===== config.mk =====
export PLATFORM = asap7
export DESIGN_NAME = aoi_pipe
export DESIGN_NICKNAME = d
export VERILOG_FILES = /design/src/rtl/aoi_pkg.sv /design/src/rtl/aoi_stage.sv /design/src/rtl/aoi_pipe.sv
export SDC_FILE = /design/constraint.sdc
export NUM_CORES = 1
export LEC_CHECK = 0
export ABC_AREA = 1
export BUFFER_PORTS_ARGS = -buffer_cell BUFx2_ASAP7_75t_R
export CAP_MARGIN = 20
export CORE_MARGIN = 1
export CORE_UTILIZATION = 58
export CORNER = BC
export DETAILED_ROUTE_END_ITERATION = 8
export GPL_ROUTABILITY_DRIVEN = 0
export PLACE_DENSITY = 0.95
export SLEW_MARGIN = 20
export SYNTH_ARGS = -nofsm -noshare
export SYNTH_HDL_FRONTEND = slang
export SYNTH_SLANG_ARGS = --single-unit

===== constraint.sdc =====
# times in ps, capacitances in fF
create_clock -name clk -period 440 [get_ports clk]
set_clock_uncertainty 5 [all_clocks]
set_input_delay 66 -clock clk [delete_from_list [all_inputs] [get_ports clk]]
set_output_delay 66 -clock clk [all_outputs]
set_load 2 [all_outputs]

===== src/rtl/aoi_pkg.sv =====
// Purpose: shared defaults and the AND-OR-INVERT evaluation function for aoi_pipe.
// Latency: n/a (types, constants and a combinational helper only).
// Backpressure: n/a.
package aoi_pkg;

    localparam int AOI_GROUPS_DEF = 2;
    localparam int AOI_TERMS_DEF  = 2;
    localparam int AOI_STAGES_DEF = 2;
    localparam int AOI_INVERT_DEF = 1;
    localparam int AOI_CNT_W_DEF  = 8;

    // Upper bounds for the generic evaluator; callers zero-extend into these.
    localparam int AOI_MAX_G  = 16;
    localparam int AOI_MAX_T  = 16;
    localparam int AOI_MAX_IN = AOI_MAX_G * AOI_MAX_T;

    // Returns {res, grp} packed from bit 0 upward: bits [groups-1:0] are the
    // per-group ANDs, bit [groups] is the (optionally inverted) OR.
    // Group g occupies data[g*terms +: terms].
    function automatic logic [AOI_MAX_G:0] aoi_eval(
        input logic [AOI_MAX_IN-1:0] data,
        input int                    groups,
        input int                    terms,
        input logic                  invert
    );
        logic [AOI_MAX_G:0] r;
        logic               any_hit;
        logic               term_and;
        r       = '0;
        any_hit = 1'b0;
        for (int g = 0; g < AOI_MAX_G; g++) begin
            if (g < groups) begin
                term_and = 1'b1;
                for (int t = 0; t < AOI_MAX_T; t++) begin
                    if (t < terms) begin
                        term_and = term_and & data[g*terms + t];
                    end
                end
                r[g]    = term_and;
                any_hit = any_hit | term_and;
            end
        end
        r[groups] = any_hit ^ invert;
        return r;
    endfunction

endpackage


===== src/rtl/aoi_stage.sv =====
// Purpose: one elastic valid/ready register slice with a parametrised payload.
// Latency: 1 cycle.
// Backpressure: in_ready_o = !valid | out_ready_i, combinational backward; full throughput.
// Ports: clk, rst_n; upstream in_valid_i/in_ready_o/in_data_i;
//        downstream out_valid_o/out_ready_i/out_data_o.
module aoi_stage #(
    parameter int W = 3
) (
    input  logic         clk,
    input  logic         rst_n,
    input  logic         in_valid_i,
    output logic         in_ready_o,
    input  logic [W-1:0] in_data_i,
    output logic         out_valid_o,
    input  logic         out_ready_i,
    output logic [W-1:0] out_data_o
);

    logic         valid_q, valid_d;
    logic [W-1:0] data_q, data_d;
    logic         load;

    // Room exists when empty or when the current beat leaves this cycle.
    assign in_ready_o = !valid_q | out_ready_i;
    assign load       = in_valid_i & in_ready_o;

    always_comb begin
        valid_d = valid_q;
        data_d  = data_q;
        if (in_ready_o) begin
            valid_d = in_valid_i;
        end
        if (load) begin
            data_d = in_data_i;
        end
    end

    always_ff @(posedge clk or negedge rst_n) begin
        if (!rst_n) begin
            valid_q <= 1'b0;
            data_q  <= '0;
        end else begin
            valid_q <= valid_d;
            data_q  <= data_d;
        end
    end

    assign out_valid_o = valid_q;
    assign out_data_o  = data_q;

endmodule


===== src/rtl/aoi_pipe.sv =====
// Purpose: registered AND-OR-INVERT evaluator carried through STAGES elastic slices, with saturating hit counter.
// Latency: STAGES cycles from input acceptance to out_valid.
// Backpressure: ready ripples combinationally back from out_ready; holds up to STAGES beats, 1 beat/cycle.
// Ports: clk, rst_n; in_valid/in_ready/in_data (group g at [g*TERMS +: TERMS]);
//        out_valid/out_ready/out_data/out_groups; clr_count, hit_count.
module aoi_pipe
    import aoi_pkg::*;
#(
    parameter int GROUPS = AOI_GROUPS_DEF,
    parameter int TERMS  = AOI_TERMS_DEF,
    parameter int STAGES = AOI_STAGES_DEF,
    parameter int INVERT = AOI_INVERT_DEF,
    parameter int CNT_W  = AOI_CNT_W_DEF
) (
    input  logic                    clk,
    input  logic                    rst_n,
    input  logic                    in_valid,
    output logic                    in_ready,
    input  logic [GROUPS*TERMS-1:0] in_data,
    output logic                    out_valid,
    input  logic                    out_ready,
    output logic                    out_data,
    output logic [GROUPS-1:0]       out_groups,
    input  logic                    clr_count,
    output logic [CNT_W-1:0]        hit_count
);

    // Payload layout: {res, grp[GROUPS-1:0]}.
    localparam int PW = GROUPS + 1;
    localparam logic [CNT_W-1:0] CNT_MAX = '1;

    logic [PW-1:0] payload;
    logic [PW-1:0] dat [0:STAGES];
    logic [STAGES:0] vld;
    logic [STAGES:0] rdy;

    // Evaluate at capture so every slice carries the finished result.
    assign payload = PW'(aoi_eval(AOI_MAX_IN'(in_data), GROUPS, TERMS, INVERT != 0));

    assign vld[0]      = in_valid;
    assign dat[0]      = payload;
    assign in_ready    = rdy[0];
    assign rdy[STAGES] = out_ready;

    for (genvar s = 0; s < STAGES; s++) begin : g_stage
        aoi_stage #(.W(PW)) u_stage (
            .clk         (clk),
            .rst_n       (rst_n),
            .in_valid_i  (vld[s]),
            .in_ready_o  (rdy[s]),
            .in_data_i   (dat[s]),
            .out_valid_o (vld[s+1]),
            .out_ready_i (rdy[s+1]),
            .out_data_o  (dat[s+1])
        );
    end

    assign out_valid  = vld[STAGES];
    assign out_data   = dat[STAGES][GROUPS];
    assign out_groups = dat[STAGES][GROUPS-1:0];

    logic [CNT_W-1:0] hit_q, hit_d;

    // Clear wins over a same-cycle hit; the count sticks at all-ones.
    always_comb begin
        hit_d = hit_q;
        if (clr_count) begin
            hit_d = '0;
        end else if (out_valid && out_ready && out_data && (hit_q != CNT_MAX)) begin
            hit_d = hit_q + 1'b1;
        end
    end

    always_ff @(posedge clk or negedge rst_n) begin
        if (!rst_n) begin
            hit_q <= '0;
        end else begin
            hit_q <= hit_d;
        end
    end

    assign hit_count = hit_q;

endmodule


* Word-level counts from Yosys, hierarchy flattened
Cells that the tools add are included.
** Storage, ports and cells
- Register bits after elaboration :: 16
- Input port bits :: 9
- Output and inout bits :: 13
- Logic and storage cells :: 23
** Operators by class
- Add/subtract/negate cells :: 1
- Equality and inequality tests :: 1
- Multiplexer cells :: 2
- Bitwise operators :: 8
- Reduce and logical (&&, ||, !) cells :: 6
** Operators by type and width (count)
- 2-to-1 mux 8 bit :: 2
- adder 8 x 1 -> 8 bit (second input constant) :: 1
- != test 8 bit (second input constant) :: 1
- bitwise AND 1 bit :: 4
- logical AND 1 bit :: 3
- OR 1 bit :: 3
- logical NOT 1 bit :: 2
- nonzero test 2 bit :: 1
- NOT 1 bit :: 1

* Depth between registers and ports, before layout
Gate-level depths: netlist (run 1).
- Depth in word-level cells :: 5
- Depth in mapped cells :: 6
- Gate-level depth less buffers :: 5

* By module
From an unflattened synthesis (run 1), not the netlist that was laid out.
** Unflattened totals
- Cell total of the unflattened synthesis :: 118
- Area, all modules :: 15.469 um^2
** By module, submodules not included
- aoi_pipe :: instances 1, cells an instance 70, area each 9.346 um^2, sequential area each 3.033 um^2
- aoi_stage :: instances 2, cells an instance 24, area each 3.062 um^2, sequential area each 1.516 um^2

* Worst setup path before layout (run 1)
OpenSTA, ideal clock, no wires.
- Path kind :: input to register
- Start :: input out_ready
- End :: register hit_q[5] (netlist: hit_count[5])
- Library setup time :: 15.0 ps
- Data arrival time :: 163.0 ps
- Data required time :: 420.0 ps
- Path slack :: 257.0 ps
- Cell stages on the path :: 6
- Buffers on the path :: 1
- Path through :: INVx1 -> NOR3x1 -> OAI21x1 -> OR2x2 -> BUFx6f -> OAI21x1
** On the way
- Longest elaborated chain between the ends :: 4
** RTL lines
- start: declaration :: RTL line aoi_pipe.sv:21 : input logic out_ready,
- logical AND 1 bit (3 in a row) :: RTL line aoi_pipe.sv:69 : end else if (out_valid && out_ready && out_data && (hit_q != CNT_MAX)) begin
- nonzero test 2 bit (no line)
- end signal: assignment :: RTL line aoi_pipe.sv:78 : hit_q <= hit_d;
- end: declaration :: RTL line aoi_pipe.sv:62 : logic [CNT_W-1:0] hit_q, hit_d;
Every way passes these cells.
A chain may end at the register's enable or synchronous reset.

* Worst setup path in the final report (run 1)
- Start :: register g_stage[1].u_stage.valid_q
- End :: output in_ready
** On the way
- Longest elaborated chain between the ends :: 3
** RTL lines
- start: declaration :: RTL line aoi_stage.sv:19 : logic valid_q, valid_d;
- start signal: assignment :: RTL line aoi_stage.sv:43 : valid_q <= valid_d;
- logical NOT 1 bit :: RTL line aoi_stage.sv:24 : assign in_ready_o = !valid_q | out_ready_i;
- OR 1 bit (2 in a row) :: RTL line aoi_stage.sv:24
- end: declaration :: RTL line aoi_pipe.sv:18 : output logic in_ready,
Every way passes these cells.

==> metrics.csv, run 1 <==
metric,value,unit
WS Path Type,reg2out,
hold_buf cts,0,
M3 wire length,113,um
Total GRT Usage,0.0661,
detailed placement HPWL,183,um
DR pass1 iterations,2,
top-count cell post-synth,INVx1,
H-Tree Level Count,1,
outcome,"finished, final reports clean",
unique cell type count in the Yosys netlist,20,
drc violations,0,
Post-Synthesis Cells,96,
grt total ovfl,0,
FMAX,4.54,GHz
Critical Path Slowest Stage Cell,DFFASRHQNx1,
Final ANT Viol Nets,0,
largest fanout on the critical path,3,
"worst slack, placed",237,ps
Final nets,143,
DR iter-0 viols,35,
Final setup viols,0,
Initial Utilization,0.622,
WL M2,75,um
mapped cell area,13.7,um2
total of max-cap violations,0,
IO Port Bufs,21,
crit path cell chain,NOR2x1 > AND2x2 > INVx1 > BUFx2,
final std cells w/o fill,167,
clock root buffer,BUFx2,
Synth Flop Type,DFFASRHQNx1,
ys async rst share,1.00,
setup bufs post-CTS,0,
largest net degree at the start of global routing,17,
share of layout cells above drive strength 1,0.308,
Cell Pwr Density,7140,mW/mm2
first-pass GRT wire length,401,um
Reg area,6.07,um2
worst min path class,in2async,
drt total wl,229,um
crit path time final,220,ps
Fin. Hold Viols,0,
Final TNS setup,0,ps
P&R area growth vs syn,23.9,%
sequential-to-total area share from yosys stat,0.442,
Core ar.,22.1,um2
maximum VDD drop,2.47,mV
period utilization,0.500,
cts bufs inserted,3,
Worst Setup Start Kind,flop,
Worst Tran Pin Value,75.2,ps
CTS resizes,0,
final worst slack,220,ps
Row Count,17,
Synth area leaders,"DFFASRHQNx1, NOR2x1, NAND3x1",
IO Pins,22,
Placed Instances,163,
Fillers,107,
max incr delay on CP,53,ps
die area,47.1,um2
Sink Count,16,
RSZ-0062 raised after global routing,false,
Multi-input gate area,6.58,um2
wire per inst,1.37,um
maximum clock insertion buffer count,2,
Pins Over Slew Limit,0,
critical path arrival,149,ps
Worst R2R Path Depth,5,
Yosys warning count,1,
clock latency on the worst-skew pair,33,ps
mean area per synthesized cell,0.143,um2
CTS tree,built,
dominant cell type by area after synthesis,DFFASRHQNx1,
Synth top cells by count,"INVx1, DFFASRHQNx1, NOR2x1",
vias in the first global route,930,
Die Ht,6.86,um
Die X-Extent,6.86,um
DR vias/cell,5.54,
Ant. Diodes,0,
Clock Pin Slew Worst Setup and Hold Paths,20,ps
via count,926,
M4 WL,26,um
Leak Pwr,0.00794,uW
area share of the largest cell type after synthesis,0.442,
Crit path required time,369,ps
Slew HR,0.765,
post-synthesis sequential element count,16,
crit end category,output pin,
==> power breakdown <==
group,internal (uW),total [uW],switching (uW)
sequential,45.5,50.2,4.70
clock,19.4,36.7,17.3
combinational,15.2,34.4,19.2
==> cells by family (layout without fill, tap and decap cells) <==
logic type | Yosys count | in the layout | synth area share
other cells | 1 | 16 | 0.00319
xor+xnor | 6 | 6 | 0.0701
compound gates | 18 | 18 | 0.139
simple gates | 35 | 35 | 0.270
flops | 16 | 16 | 0.442
buf+inv | 20 | 42 | 0.0755
==> worst max-delay path, delay by kind of cell (launching register included) <==
family	cells	cell delay, ps
buffers and inverters	2	21
DFF	1	53
and+or+nand+nor	2	42
==> routing by layer <==
layer  track usage  share of wire
M7               0              0
M6               0              0
M5          0.0385          0.061
M4          0.0206           0.11
M3           0.130           0.49
M2           0.136           0.33
==> worst paths after layout <==
path | startpoint | end | slack, ps
setup / recovery | g_stage[1].u_stage.out_valid_o | in_ready | 220
hold / removal | rst_n | hit_count[6] | 32
setup reg to reg | hit_count[0] | hit_count[5] | 250
hold reg to reg | hit_count[7] | hit_count[7] | 40
max in group asynchronous | rst_n | hit_count[1] | 387
min in group clk | clr_count | hit_count[7] | 34
==> layout by cell type (no fill, tap or decap), types with 5 or more instances in the layout <==
cell	n
TIEHIx1	16
NOR2x1	12
AO21x1	5
DFFASRHQNx1	16
NAND2x1	8
BUFx2	24
OAI21x1	8
INVx1	17
XOR2x2	5
NAND3x1	6
==> layout make-up <==
type,count,area share
inverters,17,0.0437
flip-flops and latches,16,0.357
well taps,34,0.0583
clock buffers,4,0.0232
multi-input cells,59,0.387
tie cells,16,0.0412
repair buffers,21,0.0901
==> state kept, by name, summed over array words and instances, names as in the netlist <==
register and cells:
g_stage.u_stage.out_data_o 6, hit_count 8, g_stage.u_stage.out_valid_o 2
==> stage by stage <==
stage                     hold WS, ps  utilization  area, um2  power [uW]
final                            31.8        0.771       17.0         121
after CTS                        32.2        0.771       17.0         122
after global placement           38.1        0.753       16.6        85.1
after global routing             30.9        0.771       17.0         125
after detailed placement         39.2        0.753       16.6        85.7
after floorplan                  35.8            -       14.4        78.4
Note: power is estimated with default switching activity, not from simulation.
==> run 2: changes to the inputs <==
CORE_UTILIZATION = 54   (was 58)
PLACE_DENSITY = 0.9   (was 0.95)
clock period = 205 ps   (was 440 ps; I/O delays follow)
==> metrics.csv, run 2 (same netlist as run 1, synthesis figures left out) <==
metric,value,unit
total of max-cap violations,0,
FMAX,5.48,GHz
Die X-Extent,7.04,um
Placed Instances,166,
Sink Count,16,
Fin. Hold Viols,0,
max incr delay on CP,52,ps
via count,900,
period utilization,0.889,
grt total ovfl,0,
IO Pins,22,
number of flip-flops in the largest register,8,
Fillers,123,
post-route cell area,17.3,um2
clock latency on the worst-skew pair,32,ps
WP buf/inv,2,
Leak Pwr,0.00813,uW
Slew HR,0.807,
Worst R2R Path Depth,5,
P&R area growth vs syn,26.0,%
Cell Pwr Density,15300,mW/mm2
Worst Tran Pin Value,61.6,ps
Total GRT Usage,0.0641,
"worst slack, placed",34.9,ps
CTS tree,built,
Util after Layout,0.716,
Critical Path Slowest Stage Cell,DFFASRHQNx1,
Ant. Diodes,0,
final worst slack,22.7,ps
Crit path required time,169,ps
RR Startpoint,hit_count[0],
crit end category,output pin,
Worst Setup Start Kind,flop,
first-pass GRT wire length,401,um
clock root buffer,BUFx2,
IO Port Bufs,21,
drt total wl,231,um
CTS resizes,0,
worst min path class,in2reg,
WP depth,4,
Top delay family on crit path,flip-flops,
"most common cell after layout, fill and taps aside",BUFx2,
WHS Path Cells,2,
Final nets,146,
Final ANT Viol Nets,0,
Clock Pin Slew Worst Setup and Hold Paths,21,ps
final std cells w/o fill,172,
vias in the first global route,948,
largest net degree at the start of global routing,17,
wire per inst,1.34,um
DP Area,16.8,um2
CP Launch Point,g_stage[1].u_stage.out_valid_o,
DR vias/cell,5.23,
Final setup viols,0,
WS Path Type,reg2out,
Die Ht,7.04,um
maximum VDD drop,5.18,mV
cts bufs inserted,3,
most frequent cells in the layout,"BUFx2, INVx1, DFFASRHQNx1, TIEHIx1, NOR2x1",
die area,49.6,um2
share of layout cells above drive strength 1,0.324,
Core ar.,24.1,um2
Row Count,18,
hold wc startpoint,in_valid,
outcome,"finished, final reports clean",
largest fanout on the critical path,3,
DR iter-0 viols,5,
H-Tree Level Count,1,
Initial Utilization,0.568,
RSZ-0062 raised after global routing,false,
DR pass1 iterations,3,
crit path time final,182,ps
crit path cell chain,NOR2x1 > AND2x2 > INVx1 > BUFx2,
critical path arrival,147,ps
drc violations,0,
Final TNS setup,0,ps
Pins Over Slew Limit,0,
detailed placement HPWL,189,um
maximum clock insertion buffer count,2,
## run 2: power breakdown
group | internal (uW) | switching (uW)
Clock | 41.7 | 38.8
Combinational | 34.3 | 41.8
Sequential | 97.6 | 9.96
Total | 174 | 90.6
## run 2: repair_timing
item / in CTS / in global routing
setup buffers: 0 / 0
hold buffers: 2 / 0
hold endpoints to repair: 17 / 0
## run 2: metal layers
metal  part of all wire  up-vias  routed length [um]  global-route usage
M5                0.065        0                  15              0.0384
M3                 0.50       42                 116               0.138
M1                    -      357                   -                   -
M2                 0.35      484                  81               0.117
M7                    0        -                   0                   0
M6                    0        0                   0                   0
M4                0.078       17                  18              0.0209
## run 2: cell type report
| class | count | area [um2] | share of cell area |
|---|---|---|---|
| multi-input cells | 59 | 6.58 | 0.380 |
| flip-flops and latches | 16 | 6.07 | 0.351 |
| repair buffers | 24 | 1.76 | 0.102 |
| well taps | 36 | 1.05 | 0.0607 |
| inverters | 17 | 0.744 | 0.0430 |
| tie cells | 16 | 0.700 | 0.0405 |
| clock buffers | 4 | 0.394 | 0.0228 |
## run 2: final timing paths
path | end | slack, ps
worst max register to register | hit_count[4] | 30
max in group asynchronous | hit_count[2] | 177
worst min register to register | hit_count[7] | 39
worst max-delay path | in_ready | 23
worst min-delay path | g_stage[0].u_stage.out_valid_o | 3
min in group asynchronous | g_stage[0].u_stage.out_data_o[0] | 7
## run 2: metrics by stage
stage	hold slack, ps	power (uW)
detailed placement	31.9	185
global route	2.95	272
CTS	3.53	264
finish	3.33	264
global placement	31.8	184
floorplan	8.85	168
